The PDK used here is IHP SG13G2 with a modified .lib file: the timing, capacitance and power values were changed, while the .lef, .gds and wire RC files are unchanged. All results below are for the modified .lib, and differ from what the original PDK gives.

<file path="config.mk">
export PLATFORM = ihp-sg13g2
export DESIGN_NAME = bresenham_stepper_flat
export DESIGN_NICKNAME = d
export VERILOG_FILES = /design/src/rtl/bresenham_pkg.sv /design/src/rtl/bresenham_stepper_if.sv /design/src/rtl/line_octant_setup.sv /design/src/rtl/bresenham_stepper.sv /design/src/flat_wrapper.sv
export SDC_FILE = /design/constraint.sdc
export NUM_CORES = 1
export LEC_CHECK = 0
export ABC_AREA = 1
export BUFFER_PORTS_ARGS = -buffer_cell sg13g2_buf_4
export CORE_MARGIN = 20
export CORE_UTILIZATION = 40
export CTS_CLUSTER_SIZE = 5
export DETAILED_ROUTE_END_ITERATION = 8
export GPL_TIMING_DRIVEN = 0
export HOLD_SLACK_MARGIN = 0.1
export LIB_FILES = /design/modified/sg13g2_stdcell_typ_1p20V_25C.lib
export PLACE_DENSITY = 0.69
export SLEW_MARGIN = 20
export SYNTH_ARGS = -nofsm -noshare
export SYNTH_HDL_FRONTEND = slang
export SYNTH_SLANG_ARGS = --single-unit
</file>
<file path="constraint.sdc">
create_clock -name clk -period 5.7 [get_ports clk]
set_input_delay 1.14 -clock clk [delete_from_list [all_inputs] [get_ports clk]]
set_output_delay 1.14 -clock clk [all_outputs]
set_load 0.1 [all_outputs]
</file>
<file path="src/rtl/bresenham_pkg.sv">
// Shared types and widths for the Bresenham raycast stepper.
package bresenham_pkg;

  localparam int unsigned X_W = 8;
  localparam int unsigned Y_W = 7;
  localparam int unsigned CW  = 8;
  localparam int unsigned EW  = CW + 3;

  typedef enum logic [1:0] {
    IDLE  = 2'd0,
    SETUP = 2'd1,
    RUN   = 2'd2
  } state_t;

  typedef struct packed {
    logic flip_x;
    logic flip_y;
    logic flip_identity;
  } octant_t;

  typedef logic signed [EW-1:0] err_t;

endpackage

</file>
<file path="src/rtl/bresenham_stepper_if.sv">
// Request and canonical-point bus between the segment source, the stepper and the mapper.
interface bresenham_stepper_if;
  import bresenham_pkg::*;

  logic           req_valid;
  logic           req_ready;
  logic [X_W-1:0] x0;
  logic [X_W-1:0] x1;
  logic [Y_W-1:0] y0;
  logic [Y_W-1:0] y1;
  logic           pt_valid;
  logic           pt_ready;
  logic [CW-1:0]  pt_cx;
  logic [CW-1:0]  pt_cy;
  logic           pt_last;
  logic           flip_x;
  logic           flip_y;
  logic           flip_identity;
  logic           busy;

  modport master (
    output req_valid, x0, x1, y0, y1, pt_ready,
    input  req_ready, pt_valid, pt_cx, pt_cy, pt_last,
           flip_x, flip_y, flip_identity, busy
  );

  modport slave (
    input  req_valid, x0, x1, y0, y1, pt_ready,
    output req_ready, pt_valid, pt_cx, pt_cy, pt_last,
           flip_x, flip_y, flip_identity, busy
  );

endinterface

</file>
<file path="src/rtl/line_octant_setup.sv">
// Folds a segment into the first octant: flip flags, canonical start point and axis deltas.
module line_octant_setup
  import bresenham_pkg::*;
(
  input  logic [X_W-1:0] x0,
  input  logic [X_W-1:0] x1,
  input  logic [Y_W-1:0] y0,
  input  logic [Y_W-1:0] y1,
  output octant_t        oct,
  output logic [CW-1:0]  cx0,
  output logic [CW-1:0]  cy0,
  output logic [CW-1:0]  dmaj,
  output logic [CW-1:0]  dmin
);

  localparam int unsigned DW = CW + 1;

  logic [DW-1:0] dx;
  logic [DW-1:0] dy;
  logic [CW-1:0] adx;
  logic [CW-1:0] ady;
  logic [CW-1:0] x0e;
  logic [CW-1:0] y0e;
  logic [CW-1:0] maj0;
  logic [CW-1:0] min0;
  logic          steep;

  // Ties (|dx|==|dy|) stay shallow so the diagonal keeps x as the major axis.
  always_comb begin
    x0e   = CW'(x0);
    y0e   = CW'(y0);
    dx    = DW'(x1) - DW'(x0);
    dy    = DW'(y1) - DW'(y0);
    adx   = dx[DW-1] ? CW'(-dx) : dx[CW-1:0];
    ady   = dy[DW-1] ? CW'(-dy) : dy[CW-1:0];
    steep = (ady > adx);

    oct.flip_identity = steep;
    oct.flip_x        = steep ? dy[DW-1] : dx[DW-1];
    oct.flip_y        = steep ? dx[DW-1] : dy[DW-1];

    maj0 = steep ? y0e : x0e;
    min0 = steep ? x0e : y0e;
    cx0  = oct.flip_x ? -maj0 : maj0;
    cy0  = oct.flip_y ? -min0 : min0;
    dmaj = steep ? ady : adx;
    dmin = steep ? adx : ady;
  end

endmodule

</file>
<file path="src/rtl/bresenham_stepper.sv">
// Bresenham stepper: folds a segment into octant 0 and emits one canonical point per handshake.
// Build option BRESENHAM_SKIP_ENDPOINT_EN drops the final endpoint (free-cell rays).
module bresenham_stepper
  import bresenham_pkg::*;
(
  input logic                clk,
  input logic                rst_n,
  bresenham_stepper_if.slave bus
);

  state_t         state;
  state_t         state_nxt;

  logic [X_W-1:0] x0_q;
  logic [X_W-1:0] x1_q;
  logic [Y_W-1:0] y0_q;
  logic [Y_W-1:0] y1_q;

  octant_t        s_oct;
  logic [CW-1:0]  s_cx0;
  logic [CW-1:0]  s_cy0;
  logic [CW-1:0]  s_dmaj;
  logic [CW-1:0]  s_dmin;

  octant_t        oct_q;
  logic [CW-1:0]  cx_q;
  logic [CW-1:0]  cy_q;
  logic [CW-1:0]  rem_q;
  logic [CW-1:0]  dmaj_q;
  logic [CW-1:0]  dmin_q;
  err_t           err_q;

  logic           pt_valid_q;
  logic           pt_last_q;
  logic           req_ready_q;
  logic           busy_q;

  logic           fire_c;
  logic           err_pos_c;
  logic           skip_zero_c;
  logic [CW-1:0]  rem_init_c;
  err_t           two_dmin_c;
  err_t           two_dmaj_c;
  err_t           s_two_dmin_c;

  line_octant_setup u_setup (
    .x0   (x0_q),
    .x1   (x1_q),
    .y0   (y0_q),
    .y1   (y1_q),
    .oct  (s_oct),
    .cx0  (s_cx0),
    .cy0  (s_cy0),
    .dmaj (s_dmaj),
    .dmin (s_dmin)
  );

  // Remaining count is biased so that pt_last always means "rem_q == 0".
`ifdef BRESENHAM_SKIP_ENDPOINT_EN
  assign skip_zero_c = (s_dmaj == '0);
  assign rem_init_c  = s_dmaj - CW'(1);
`else
  assign skip_zero_c = 1'b0;
  assign rem_init_c  = s_dmaj;
`endif

  assign fire_c       = pt_valid_q & bus.pt_ready;
  assign err_pos_c    = !err_q[EW-1] && (err_q != '0);
  assign two_dmin_c   = EW'({dmin_q, 1'b0});
  assign two_dmaj_c   = EW'({dmaj_q, 1'b0});
  assign s_two_dmin_c = EW'({s_dmin, 1'b0});

  // Next-state logic
  always_comb begin
    state_nxt = state;
    case (state)
      IDLE:    if (bus.req_valid) state_nxt = SETUP;
      SETUP:   state_nxt = skip_zero_c ? IDLE : RUN;
      RUN:     if (fire_c && pt_last_q) state_nxt = IDLE;
      default: state_nxt = IDLE;
    endcase
  end

  // State register with handshake/status outputs registered from the next state
  always_ff @(posedge clk or negedge rst_n) begin
    if (!rst_n) begin
      state       <= IDLE;
      pt_valid_q  <= 1'b0;
      req_ready_q <= 1'b1;
      busy_q      <= 1'b0;
    end else begin
      state       <= state_nxt;
      pt_valid_q  <= (state_nxt == RUN);
      req_ready_q <= (state_nxt == IDLE);
      busy_q      <= (state_nxt != IDLE);
    end
  end

  // Endpoint capture, octant load and per-handshake Bresenham step
  always_ff @(posedge clk or negedge rst_n) begin
    if (!rst_n) begin
      x0_q      <= '0;
      x1_q      <= '0;
      y0_q      <= '0;
      y1_q      <= '0;
      oct_q     <= '0;
      cx_q      <= '0;
      cy_q      <= '0;
      rem_q     <= '0;
      dmaj_q    <= '0;
      dmin_q    <= '0;
      err_q     <= '0;
      pt_last_q <= 1'b0;
    end else begin
      case (state)
        IDLE: begin
          if (bus.req_valid) begin
            x0_q <= bus.x0;
            x1_q <= bus.x1;
            y0_q <= bus.y0;
            y1_q <= bus.y1;
          end
        end
        SETUP: begin
          oct_q     <= s_oct;
          cx_q      <= s_cx0;
          cy_q      <= s_cy0;
          dmaj_q    <= s_dmaj;
          dmin_q    <= s_dmin;
          err_q     <= s_two_dmin_c - EW'(s_dmaj);
          rem_q     <= rem_init_c;
          pt_last_q <= (rem_init_c == '0);
        end
        RUN: begin
          if (fire_c) begin
            if (pt_last_q) begin
              pt_last_q <= 1'b0;
            end else begin
              cx_q      <= cx_q + CW'(1);
              rem_q     <= rem_q - CW'(1);
              pt_last_q <= (rem_q == CW'(1));
              if (err_pos_c) begin
                cy_q  <= cy_q + CW'(1);
                err_q <= err_q + two_dmin_c - two_dmaj_c;
              end else begin
                err_q <= err_q + two_dmin_c;
              end
            end
          end
        end
        default: ;
      endcase
    end
  end

  assign bus.req_ready     = req_ready_q;
  assign bus.pt_valid      = pt_valid_q;
  assign bus.pt_cx         = cx_q;
  assign bus.pt_cy         = cy_q;
  assign bus.pt_last       = pt_last_q;
  assign bus.flip_x        = oct_q.flip_x;
  assign bus.flip_y        = oct_q.flip_y;
  assign bus.flip_identity = oct_q.flip_identity;
  assign bus.busy          = busy_q;

endmodule
</file>
<file path="src/flat_wrapper.sv">
// flat-port wrapper written by rule: the top's interface ports become plain ports
module bresenham_stepper_flat import bresenham_pkg::*;
  (clk, rst_n, bus_req_valid, bus_x0, bus_x1, bus_y0, bus_y1, bus_pt_ready, bus_req_ready, bus_pt_valid, bus_pt_cx, bus_pt_cy, bus_pt_last, bus_flip_x, bus_flip_y, bus_flip_identity, bus_busy);
  bresenham_stepper_if bus_i ();
  input logic clk;
  input logic rst_n;
  input wire logic [$bits(bus_i.req_valid)-1:0] bus_req_valid;
  input wire logic [$bits(bus_i.x0)-1:0] bus_x0;
  input wire logic [$bits(bus_i.x1)-1:0] bus_x1;
  input wire logic [$bits(bus_i.y0)-1:0] bus_y0;
  input wire logic [$bits(bus_i.y1)-1:0] bus_y1;
  input wire logic [$bits(bus_i.pt_ready)-1:0] bus_pt_ready;
  output wire logic [$bits(bus_i.req_ready)-1:0] bus_req_ready;
  output wire logic [$bits(bus_i.pt_valid)-1:0] bus_pt_valid;
  output wire logic [$bits(bus_i.pt_cx)-1:0] bus_pt_cx;
  output wire logic [$bits(bus_i.pt_cy)-1:0] bus_pt_cy;
  output wire logic [$bits(bus_i.pt_last)-1:0] bus_pt_last;
  output wire logic [$bits(bus_i.flip_x)-1:0] bus_flip_x;
  output wire logic [$bits(bus_i.flip_y)-1:0] bus_flip_y;
  output wire logic [$bits(bus_i.flip_identity)-1:0] bus_flip_identity;
  output wire logic [$bits(bus_i.busy)-1:0] bus_busy;
  assign bus_i.req_valid = bus_req_valid;
  assign bus_i.x0 = bus_x0;
  assign bus_i.x1 = bus_x1;
  assign bus_i.y0 = bus_y0;
  assign bus_i.y1 = bus_y1;
  assign bus_i.pt_ready = bus_pt_ready;
  assign bus_req_ready = bus_i.req_ready;
  assign bus_pt_valid = bus_i.pt_valid;
  assign bus_pt_cx = bus_i.pt_cx;
  assign bus_pt_cy = bus_i.pt_cy;
  assign bus_pt_last = bus_i.pt_last;
  assign bus_flip_x = bus_i.flip_x;
  assign bus_flip_y = bus_i.flip_y;
  assign bus_flip_identity = bus_i.flip_identity;
  assign bus_busy = bus_i.busy;
  bresenham_stepper u_core (.clk(clk), .rst_n(rst_n), .bus(bus_i));
endmodule
</file>
<file path="ihp-sg13g2_excerpts/config.mk">
# Some lines of ihp-sg13g2/config.mk
# The design's config.mk overrides what is set with ?=.
export DONT_USE_CELLS += \
sg13g2_lgcp_1 \
sg13g2_sighold \
sg13g2_slgcp_1 \
sg13g2_dfrbp_2
export IO_PLACER_V ?= Metal2
export IO_PLACER_H ?= Metal3
export MIN_ROUTING_LAYER    ?= Metal2
export MAX_ROUTING_LAYER    ?= Metal5
</file>
<file path="ihp-sg13g2_excerpts/tech.lef">
# Some lines of ihp-sg13g2/lef/sg13g2_tech.lef
LAYER Metal2
  TYPE ROUTING ;
  DIRECTION VERTICAL ;
  PITCH 0.48 ;
  WIDTH 0.20 ;
END Metal2
LAYER Metal3
  TYPE ROUTING ;
  DIRECTION HORIZONTAL ;
  PITCH 0.42 ;
  WIDTH 0.20 ;
END Metal3
LAYER Metal4
  TYPE ROUTING ;
  DIRECTION VERTICAL ;
  PITCH 0.48 ;
  WIDTH 0.20 ;
END Metal4
LAYER Metal5
  TYPE ROUTING ;
  DIRECTION HORIZONTAL ;
  PITCH 0.42 ;
  WIDTH 0.20 ;
END Metal5
# Some lines of ihp-sg13g2/lef/sg13g2_stdcell.lef
SITE CoreSite
  CLASS CORE ;
  SIZE 0.48 BY 3.78 ;
END CoreSite
</file>
<file path="ihp-sg13g2_excerpts/setRC.tcl">
# Some lines of ihp-sg13g2/setRC.tcl
# kohm/um and pF/um, for estimates until the routed wires are extracted.
set_layer_rc -layer Metal2 -resistance 2.53519E-03 -capacitance 1.69121E-04
set_layer_rc -layer Metal3 -resistance 1.54329E-03 -capacitance 1.82832E-04
set_layer_rc -layer Metal4 -resistance 6.31424E-04 -capacitance 1.66454E-04
set_layer_rc -layer Metal5 -resistance 6.84051E-04 -capacitance 8.57431E-05
set_wire_rc -signal -resistance 2.07259E-03 -capacitance 1.73072E-04
set_wire_rc -clock -resistance 2.48603E-03 -capacitance 1.44812E-04
</file>
<file path="ihp-sg13g2_excerpts/modified/cells.lib">
/* modified .lib: these are not the original PDK's values */
/* Excerpt of the modified library that the flow read. It holds, for a selection of cell families,
   the type with the most instances after synthesis. Some cells of the worst setup path after
   synthesis are included. Delay tables are given for some arcs of that path, cut to the rows and
   columns near its slews and loads. Of an arc's conditions, only those that set its delay on the
   path are kept. Further tables are examples, with their first few index points only. Other cells,
   attributes and tables are omitted. */
/* /design/modified/sg13g2_stdcell_typ_1p20V_25C.lib (modified) */
library (sg13g2_stdcell_typ_1p20V_25C) {
  delay_model : table_lookup;
  capacitive_load_unit (1,pf);
  leakage_power_unit : "1pW";
  time_unit : "1ns";
  voltage_unit : "1V";
  nom_voltage : 1.2;
  power_lut_template (POWER_7x7ds1) {
    variable_1 : input_transition_time;
    variable_2 : total_output_net_capacitance;
  }
  lu_table_template (TIMING_DELAY_7x7ds1) {
    variable_1 : input_net_transition;
    variable_2 : total_output_net_capacitance;
  }
  power_lut_template (passive_POWER_7x1ds1) {
    variable_1 : input_transition_time;
  }
  cell (sg13g2_a21oi_1) {
    area : 9.072;
    cell_leakage_power : 252.994;
    pin (Y) {
      direction : "output";
      function : "!((A1*A2)+B1)";
      internal_power () {
        related_pin : "B1";
        rise_power (POWER_7x7ds1) {
          index_1 ("0.0186, 0.0966, 0.174");
          index_2 ("0.001, 0.0234");
          values ( \
            "0.00284417, 0.00341164", \
            "0.00276878, 0.00309601", \
            "0.00296408, 0.00299893" \
          );
        }
      }
    }
    pin (A1) {
      direction : "input";
      capacitance : 0.00415921;
      rise_capacitance : 0.00412057;
      fall_capacitance : 0.00419785;
    }
    pin (A2) {
      direction : "input";
      capacitance : 0.0042083;
      rise_capacitance : 0.00427223;
      fall_capacitance : 0.00414436;
    }
    pin (B1) {
      direction : "input";
      capacitance : 0.00397204;
      rise_capacitance : 0.00406934;
      fall_capacitance : 0.00387475;
    }
  }
  cell (sg13g2_a21oi_2) {
    area : 14.5152;
    pin (Y) {
      direction : "output";
      function : "!((A1*A2)+B1)";
      timing () {
        related_pin : "B1";
        timing_sense : negative_unate;
        timing_type : combinational;
        when : "(A1 * !A2)";
        cell_fall (TIMING_DELAY_7x7ds1) {
          index_1 ("0.0966, 0.174");
          index_2 ("0.001, 0.0468");
          values ( \
            "0.0382785, 0.116388", \
            "0.0483001, 0.149751" \
          );
        }
      }
    }
    pin (A1) {
      direction : "input";
      capacitance : 0.008022;
      rise_capacitance : 0.00794619;
      fall_capacitance : 0.00809778;
    }
    pin (A2) {
      direction : "input";
      capacitance : 0.00839079;
      rise_capacitance : 0.00851648;
      fall_capacitance : 0.0082651;
    }
    pin (B1) {
      direction : "input";
      capacitance : 0.00778335;
      rise_capacitance : 0.00797868;
      fall_capacitance : 0.00758801;
    }
  }
  cell (sg13g2_buf_1) {
    area : 7.2576;
    cell_leakage_power : 168.785;
    pin (X) {
      direction : "output";
      function : "A";
      timing () {
        related_pin : "A";
        timing_sense : positive_unate;
        timing_type : combinational;
        cell_rise (TIMING_DELAY_7x7ds1) {
          index_1 ("0.0186, 0.0966");
          index_2 ("0.001, 0.0234, 0.039");
          values ( \
            "0.0467188, 0.108396, 0.149358", \
            "0.0779958, 0.140274, 0.181302" \
          );
        }
      }
    }
    pin (A) {
      direction : "input";
      capacitance : 0.00264817;
      rise_capacitance : 0.00268249;
      fall_capacitance : 0.00261384;
    }
  }
  cell (sg13g2_dfrbpq_1) {
    area : 48.9888;
    cell_leakage_power : 740.248;
    pin (Q) {
      direction : "output";
      function : "IQ";
      timing () {
        related_pin : "CLK";
        timing_sense : non_unate;
        timing_type : rising_edge;
        cell_rise (TIMING_DELAY_7x7ds1) {
          index_1 ("0.0186, 0.0966, 0.174");
          index_2 ("0.0234, 0.039");
          values ( \
            "0.283592, 0.339036", \
            "0.332419, 0.388012", \
            "0.36512, 0.420699" \
          );
        }
      }
    }
    pin (CLK) {
      direction : "input";
      capacitance : 0.00396064;
      rise_capacitance : 0.00424617;
      fall_capacitance : 0.00362752;
      internal_power () {
        rise_power (passive_POWER_7x1ds1) {
          index_1 ("0.0186, 0.0966, 0.174");
          values ( \
            "0.0222041, 0.0214276, 0.0214807" \
          );
        }
      }
    }
    pin (D) {
      direction : "input";
      capacitance : 0.00203006;
      rise_capacitance : 0.00201563;
      fall_capacitance : 0.0020445;
    }
    pin (RESET_B) {
      direction : "input";
      capacitance : 0.00727392;
      rise_capacitance : 0.00728812;
      fall_capacitance : 0.00726208;
    }
    ff (IQ,IQN) {
      clear : "RESET_B'";
      clocked_on : "CLK";
      next_state : "D";
    }
  }
  cell (sg13g2_inv_1) {
    area : 5.4432;
    cell_leakage_power : 115.926;
    pin (Y) {
      direction : "output";
      function : "!(A)";
    }
    pin (A) {
      direction : "input";
      capacitance : 0.00375636;
      rise_capacitance : 0.00382415;
      fall_capacitance : 0.00368858;
    }
  }
  cell (sg13g2_inv_2) {
    area : 7.2576;
    pin (Y) {
      direction : "output";
      function : "!(A)";
      timing () {
        related_pin : "A";
        timing_sense : negative_unate;
        timing_type : combinational;
        cell_rise (TIMING_DELAY_7x7ds1) {
          index_1 ("0.0186, 0.0966, 0.174");
          index_2 ("0.001, 0.0468");
          values ( \
            "0.021637, 0.102006", \
            "0.0407328, 0.153326", \
            "0.0500051, 0.193727" \
          );
        }
      }
    }
    pin (A) {
      direction : "input";
      capacitance : 0.00743409;
      rise_capacitance : 0.00756708;
      fall_capacitance : 0.00730109;
    }
  }
  cell (sg13g2_mux2_1) {
    area : 18.144;
    cell_leakage_power : 310.387;
    pin (X) {
      direction : "output";
      function : "(!S*A0)+(S*A1)";
      timing () {
        related_pin : "A0";
        timing_sense : positive_unate;
        timing_type : combinational;
        cell_rise (TIMING_DELAY_7x7ds1) {
          index_1 ("0.0186, 0.0966");
          index_2 ("0.001, 0.0234");
          values ( \
            "0.080873, 0.153164", \
            "0.117227, 0.189858" \
          );
        }
      }
    }
    pin (A0) {
      direction : "input";
      capacitance : 0.0040318;
      rise_capacitance : 0.00409336;
      fall_capacitance : 0.00397022;
    }
    pin (A1) {
      direction : "input";
      capacitance : 0.00418268;
      rise_capacitance : 0.00424401;
      fall_capacitance : 0.00412136;
    }
    pin (S) {
      direction : "input";
      capacitance : 0.00732295;
      rise_capacitance : 0.00739006;
      fall_capacitance : 0.00725584;
    }
  }
  cell (sg13g2_nand2_1) {
    area : 7.2576;
    cell_leakage_power : 107.244;
    pin (Y) {
      direction : "output";
      function : "!(A*B)";
    }
    pin (A) {
      direction : "input";
      capacitance : 0.00349198;
      rise_capacitance : 0.00354244;
      fall_capacitance : 0.00344151;
    }
    pin (B) {
      direction : "input";
      capacitance : 0.00360353;
      rise_capacitance : 0.0037462;
      fall_capacitance : 0.00346084;
    }
  }
  cell (sg13g2_nand2b_1) {
    area : 9.072;
    pin (Y) {
      direction : "output";
      function : "!(!A_N*B)";
      timing () {
        related_pin : "A_N";
        timing_sense : positive_unate;
        timing_type : combinational;
        cell_fall (TIMING_DELAY_7x7ds1) {
          index_1 ("0.0186, 0.0966");
          index_2 ("0.001, 0.0234");
          values ( \
            "0.0751804, 0.190423", \
            "0.11383, 0.229784" \
          );
        }
      }
    }
    pin (A_N) {
      direction : "input";
      capacitance : 0.00271304;
      rise_capacitance : 0.00274924;
      fall_capacitance : 0.00267683;
    }
    pin (B) {
      direction : "input";
      capacitance : 0.0036607;
      rise_capacitance : 0.00380389;
      fall_capacitance : 0.00351752;
    }
  }
  cell (sg13g2_nor2_1) {
    area : 7.2576;
    cell_leakage_power : 156.725;
    pin (Y) {
      direction : "output";
      function : "!(A+B)";
      timing () {
        related_pin : "B";
        timing_sense : negative_unate;
        timing_type : combinational;
        cell_rise (TIMING_DELAY_7x7ds1) {
          index_1 ("0.0186, 0.0966");
          index_2 ("0.001, 0.0234");
          values ( \
            "0.0343804, 0.162847", \
            "0.0565688, 0.197092" \
          );
        }
      }
      internal_power () {
        related_pin : "B";
        rise_power (POWER_7x7ds1) {
          index_1 ("0.0186, 0.0966");
          index_2 ("0.001, 0.0234, 0.039");
          values ( \
            "0.00244761, 0.00290542, 0.00290816", \
            "0.00235621, 0.00262787, 0.00266679" \
          );
        }
      }
    }
    pin (A) {
      direction : "input";
      capacitance : 0.00453061;
      rise_capacitance : 0.00448815;
      fall_capacitance : 0.00457308;
    }
    pin (B) {
      direction : "input";
      capacitance : 0.0043494;
      rise_capacitance : 0.00445923;
      fall_capacitance : 0.00423956;
    }
  }
  cell (sg13g2_o21ai_1) {
    area : 9.072;
    cell_leakage_power : 144.37;
    pin (Y) {
      direction : "output";
      function : "!((A1+A2)*B1)";
      timing () {
        related_pin : "A2";
        timing_sense : negative_unate;
        timing_type : combinational;
        cell_rise (TIMING_DELAY_7x7ds1) {
          index_1 ("0.0186, 0.0966, 0.174");
          index_2 ("0.001, 0.0234, 0.039");
          values ( \
            "0.064917, 0.240164, 0.359347", \
            "0.0975661, 0.279711, 0.399285", \
            "0.120482, 0.318342, 0.438402" \
          );
        }
      }
    }
    pin (A1) {
      direction : "input";
      capacitance : 0.00411329;
      rise_capacitance : 0.0042263;
      fall_capacitance : 0.00400028;
    }
    pin (A2) {
      direction : "input";
      capacitance : 0.00407553;
      rise_capacitance : 0.0043036;
      fall_capacitance : 0.00384747;
    }
    pin (B1) {
      direction : "input";
      capacitance : 0.00391575;
      rise_capacitance : 0.00402554;
      fall_capacitance : 0.00380596;
    }
  }
  cell (sg13g2_xnor2_1) {
    area : 14.5152;
    cell_leakage_power : 430.435;
    pin (Y) {
      direction : "output";
      function : "!(A^B)";
      timing () {
        related_pin : "B";
        timing_sense : positive_unate;
        timing_type : combinational;
        when : "A";
        cell_fall (TIMING_DELAY_7x7ds1) {
          index_1 ("0.0186, 0.0966");
          index_2 ("0.001, 0.0234, 0.039");
          values ( \
            "0.0726593, 0.164822, 0.22908", \
            "0.104998, 0.199597, 0.264078" \
          );
        }
      }
    }
    pin (A) {
      direction : "input";
      capacitance : 0.00702724;
      rise_capacitance : 0.00706873;
      fall_capacitance : 0.00698575;
    }
    pin (B) {
      direction : "input";
      capacitance : 0.00636039;
      rise_capacitance : 0.00638701;
      fall_capacitance : 0.00633376;
    }
  }
}
</file>
Results with the modified .lib:
; The excerpt's cells in the synthesized netlist
[synth_cells_by_type]
columns = cell, count, total_area_um2
row1 = nor2_1, 152, 1103.2
row2 = a21oi_1, 114, 1034.2
row3 = inv_1, 102, 555.2
row4 = dfrbpq_1, 88, 4311.0
row5 = xnor2_1, 55, 798.3
row6 = nand2_1, 47, 341.1
row7 = o21ai_1, 39, 353.8
row8 = a21oi_2, 18, 261.3
row9 = buf_1, 18, 130.6
row10 = nand2b_1, 9, 81.6
row11 = inv_2, 9, 65.3
row12 = mux2_1, 5, 90.7
row13 = other types (21), 196, 2298.5
row14 = all cells, 852, 11425.0

; Worst setup path after synthesis, arc by arc
; No wires, ideal clock.
[synth_path_start]
path_type = reg-to-reg
launch_clock_arrival_ns = 0.0000
[synth_arcs]
columns = cell, arc, edges, input_slew_ns, load_pF, cell_delay_ns, t_out_ns
row1 = dfrbpq_1, CLK to Q, rise to rise, 0.0000, 0.0299, 0.2952, 0.2952
row2 = inv_8, A to Y, rise to fall, 0.1655, 0.0151, 0.0559, 0.3511
row3 = nor2_1, B to Y, fall to rise, 0.0409, 0.0124, 0.1081, 0.4592
row4 = a21oi_2, B1 to Y, rise to fall, 0.1211, 0.0106, 0.0593, 0.5186
row5 = nor2b_1, A to Y, fall to rise, 0.0547, 0.0087, 0.0906, 0.6092
row6 = nor2b_2, A to Y, rise to fall, 0.0920, 0.0106, 0.0535, 0.6627
row7 = nor2b_1, A to Y, fall to rise, 0.0365, 0.0087, 0.0845, 0.7472
row8 = nor2b_2, A to Y, rise to fall, 0.0893, 0.0106, 0.0527, 0.7999
row9 = nor2b_1, A to Y, fall to rise, 0.0360, 0.0087, 0.0843, 0.8843
row10 = nor2b_2, A to Y, rise to fall, 0.0892, 0.0106, 0.0527, 0.9370
row11 = nor2b_1, A to Y, fall to rise, 0.0360, 0.0087, 0.0843, 1.0213
row12 = nor2b_2, A to Y, rise to fall, 0.0892, 0.0106, 0.0527, 1.0740
row13 = (+16 left out), -, -, -, -, -, -
row14 = inv_2, A to Y, fall to rise, 0.0869, 0.0130, 0.0667, 2.5115
row15 = a21oi_2, A2 to Y, rise to fall, 0.0550, 0.0090, 0.0694, 2.5809
row16 = nand2b_1, A_N to Y, fall to fall, 0.0493, 0.0073, 0.1229, 2.7038
row17 = inv_2, A to Y, fall to rise, 0.0781, 0.0124, 0.0623, 2.7661
row18 = a21oi_2, A1 to Y, rise to fall, 0.0519, 0.0145, 0.0760, 2.8421
row19 = nor2_2, B to Y, fall to rise, 0.0723, 0.0106, 0.0759, 2.9180
row20 = o21ai_1, B1 to Y, rise to fall, 0.0674, 0.0123, 0.1082, 3.0261
row21 = nor2_2, B to Y, fall to rise, 0.1041, 0.0072, 0.0734, 3.0996
row22 = nor2_1, B to Y, rise to fall, 0.0604, 0.0063, 0.0474, 3.1470
row23 = xnor2_1, B to Y, fall to fall, 0.0389, 0.0038, 0.0929, 3.2399
row24 = o21ai_1, A2 to Y, fall to rise, 0.0482, 0.0040, 0.1013, 3.3412
row25 = o21ai_1, B1 to Y, rise to fall, 0.0892, 0.0020, 0.0606, 3.4018
[synth_capture]
arrival_ns = 3.4018
required_time_ns = 5.5311
path_slack_ns = 2.1294

Results with the modified .lib:
==> run_results.csv <==
group,metric,value,unit
status,outcome,"finished with violations",
status,violations,"max-fanout violations",
sta,fanout_violations,1,
worst_setup_path,r2r-start,"u_core.x1_q[1]",
floorplanning,start_util,0.408,
synth,syn_nets,886,
placement,place_ws,0.545,ns
sta,whs,0.396,ns
grt,grt_use_total,0.0774,
route,dr_wl_metal3,10600,microns
placement,io_buffers,56,
synth,postSynthAreaPerCell,13.4,sq um
floorplanning,tap_cells,0,
sta,slew_headroom,0.854,
synth,synthesis.instances,852,
synth,synth_compound_area_frac,0.170,
floorplanning,die_h,209,microns
worst_setup_path,reg2reg_depth,38,
route,wl_metal2,13500,microns
clock_network,numClockSinks,88,
sta,finalHoldViolCount,0,
worst_hold_path,hp-class,"reg -> reg",
grt,antenna_found_initial,0,
route,ant_nets,0,
grt,grt_max_degree,17,
synth,synth-seq-area-share,0.377,
clock_network,post_cts_resized,0,
worst_setup_path,worstPathRequired,5.84,ns
synth,synth_warnings,1,
cells_and_area,antenna_cells,0,
synth,yosys.area.top_type_share,0.377,
sta,min_period,5.17,ns
worst_setup_path,critical_path_class,"reg -> reg",
clock_network,clk_pin_slew,0.03,ns
floorplanning,rows,44,
clock_network,cts_tree,"done",
synth,ys_ff_latch,88,
sta,setup_viol,0,
placement,gp_congestion,0.513,
sta,tns,0,ns
worst_setup_path,worstPathArrival,5.31,ns
cells_and_area,nets,1005,
route,route.metal4.wl,840,microns
floorplanning,ios,57,
worst_setup_path,max_stage_delay,0.34,ns
synth,synth_mux_area_frac,0.00794,
synth,synth_cell_types,33,
synth,synthXorXnorAreaFrac,0.0991,
cells_and_area,regArea,4310,sq um
clock_network,clock_latency,0.30,ns
worst_setup_path,crit_fanout,8,
sta,min_period_over_period,0.907,
worst_setup_path,crit_path_start_kind,"register",
route,vias,5865,
route,drt-vias-per-instance,6.00,
clock_network,clockRootBuffer,"buf_8",
cells_and_area,final_cell_area,13400,sq um
worst_setup_path,cp_num_buf_inv,10,
cells_and_area,multi_input_area,6050,sq um
clock_network,clock_path_buffers,2,
clock_network,htreeDepth,4,
floorplanning,die_w,209,microns
clock_network,ctsHoldBuffers,0,
worst_setup_path,crit_cells,38,
worst_setup_path,cpMostUsedCell,"nor2b_2",
cells_and_area,area_growth,17.5,%
sta,fin_worst_skew,0.00474,ns
grt,grt_pass1_wl,38700,microns
sta,max_freq,193,MHz
sta,setup_ws,0.532,ns
placement,dp_hpwl,20400,microns
route,first_pass_iters,4,
placement,place_area,12600,sq um
floorplanning,fp.coreArea,28000,sq um
worst_setup_path,reg2reg_slack,0.53,ns
worst_setup_path,end_kind,"register",
route,drt_iter0_drc,319,
synth,synth_comb_area_leader,"simple AND/OR/NAND/NOR gates",
clock_network,cts_made_buffers,17,
worst_hold_path,hold_path_depth,2,
cells_and_area,drive_above_1_share,0.186,
route,routed_wl,24900,microns
sta,drv_slew,0,
floorplanning,die_area,43700,sq um
grt,grt_overflow,0,
worst_setup_path,crit_slowest_cell,"xor2_1",
synth,ys.flop_type,"dfrbpq_1",
sta,grt_setup_unrepaired,"no",
synth,synth_area_leaders,"dfrbpq_1 (38%), nor2_1 (9.7%), a21oi_1 (9.1%)",
route,wl_per_cell,25.5,microns
worst_hold_path,min_from,"u_core.y1_q[0]",
synth,synth_top_cell_by_area,"dfrbpq_1",
cells_and_area,fillers,1692,
synth,synthSimpleGateAreaFrac,0.252,
synth,syn_area,11400,sq um
clock_network,cts_setup_buffers,0,
run,max_cap_viol_count,0,
route,drc_errors,0,
sta,tightestPinTransition,0.365,ns
worst_setup_path,crit_path_start,"u_core.x1_q[1]",
grt,grt_pass1_vias,5825,
worst_setup_path,cpLargestDelayFamily,"simple AND/OR/NAND/NOR gates",
-- worst reg2reg max path: cells and delay by family (launching register included) --
family,cells,stage delay (ns)
xor+xnor,2,0.45
flops,1,0.32
compound gates,8,0.90
simple gates,18,1.74
buf+inv,10,1.60
-- metrics by stage --
| step | instances | util |
|---|---|---|
| final | 977 | 0.479 |
| after detailed placement | 952 | 0.448 |
| after global routing | 977 | 0.479 |
| after CTS | 977 | 0.479 |
| after floorplan | 852 | - |
| after global placement | 908 | 0.437 |
-- layer usage --
layer / GRT usage / vias to the layer above / share of wire
Metal5: 0 / - / 0.000080
Metal4: 0.00121 / 2 / 0.034
Metal3: 0.119 / 136 / 0.42
Metal2: 0.198 / 2668 / 0.54
Metal1: - / 3059 / -
-- layout by cell type, fill, tap and decap left out, types with 23 or more instances in the layout --
cell and instances:
nor2_1 152, a21oi_1 114, inv_1 102, dfrbpq_1 88, buf_4 67, buf_1 62, xnor2_1 55, nand2_1 47
o21ai_1 39, nor2b_1 35, nor3_1 30, xor2_1 23
-- layout make-up --
| cell class | count | area share |
|---|---|---|
| Timing Repair Buffer | 100 | 0.0843 |
| Clock buffer | 25 | 0.0645 |
| Sequential cell | 88 | 0.321 |
| Buffer | 28 | 0.0247 |
| Multi-Input combinational cell | 615 | 0.450 |
| Inverter | 121 | 0.0549 |
-- sequential cells by signal, summed over array words and instances (netlist names) --
register	flops
u_core.rem_q	8
u_core.x0_q	8
u_core.y1_q	7
u_core.x1_q	8
u_core.bus.flip_x	1
u_core.dmaj_q	8
u_core.y0_q	7
u_core.bus.busy	1
u_core.state	1
u_core.bus.pt_last	1
u_core.bus.pt_valid	1
u_core.bus.req_ready	1
u_core.bus.flip_identity	1
u_core.bus.flip_y	1
u_core.err_q	11
u_core.bus.pt_cy	8
u_core.bus.pt_cx	8
u_core.dmin_q	7
-- final timing paths --
check | to
hold reg to reg | u_core.y1_q[0]
setup reg to reg | u_core.bus.pt_cx[7]
max in group asynchronous | u_core.x0_q[6]
setup / recovery | u_core.bus.pt_cx[7]
min in group asynchronous | u_core.y1_q[6]
hold / removal | u_core.y1_q[0]
-- synthesized netlist by cell type (2+ instances only) --
master / count
nand2_1: 47
nor2_1: 152
nand2_2: 6
xor2_1: 23
a21oi_2: 18
a21o_2: 2
a21o_1: 4
xnor2_1: 55
nor4_1: 4
a21oi_1: 114
buf_1: 18
nor2b_2: 19
inv_2: 9
nand3_1: 7
inv_4: 9
nor3_2: 5
buf_4: 3
buf_2: 2
mux2_1: 5
dfrbpq_1: 88
buf_8: 4
inv_1: 102
nor2_2: 21
nand2b_1: 9
nor2b_1: 35
nor3_1: 30
a221oi_1: 9
a22oi_1: 8
nand4_1: 2
o21ai_1: 39
-- logic make-up (layout without fill, tap and decap cells) --
logic type                after synthesis  after routing
DFF                                    88             88
AOI/OAI and AO/OA                     194            194
xor gates and xnor gates               78             78
muxes                                   5              5
buffers and inverters                 149            274
and+or+nand+nor                       338            338
Power is left out: the tool's default activity adds up to more than one toggle a clock period on the data nets, which glitch-free logic cannot reach.
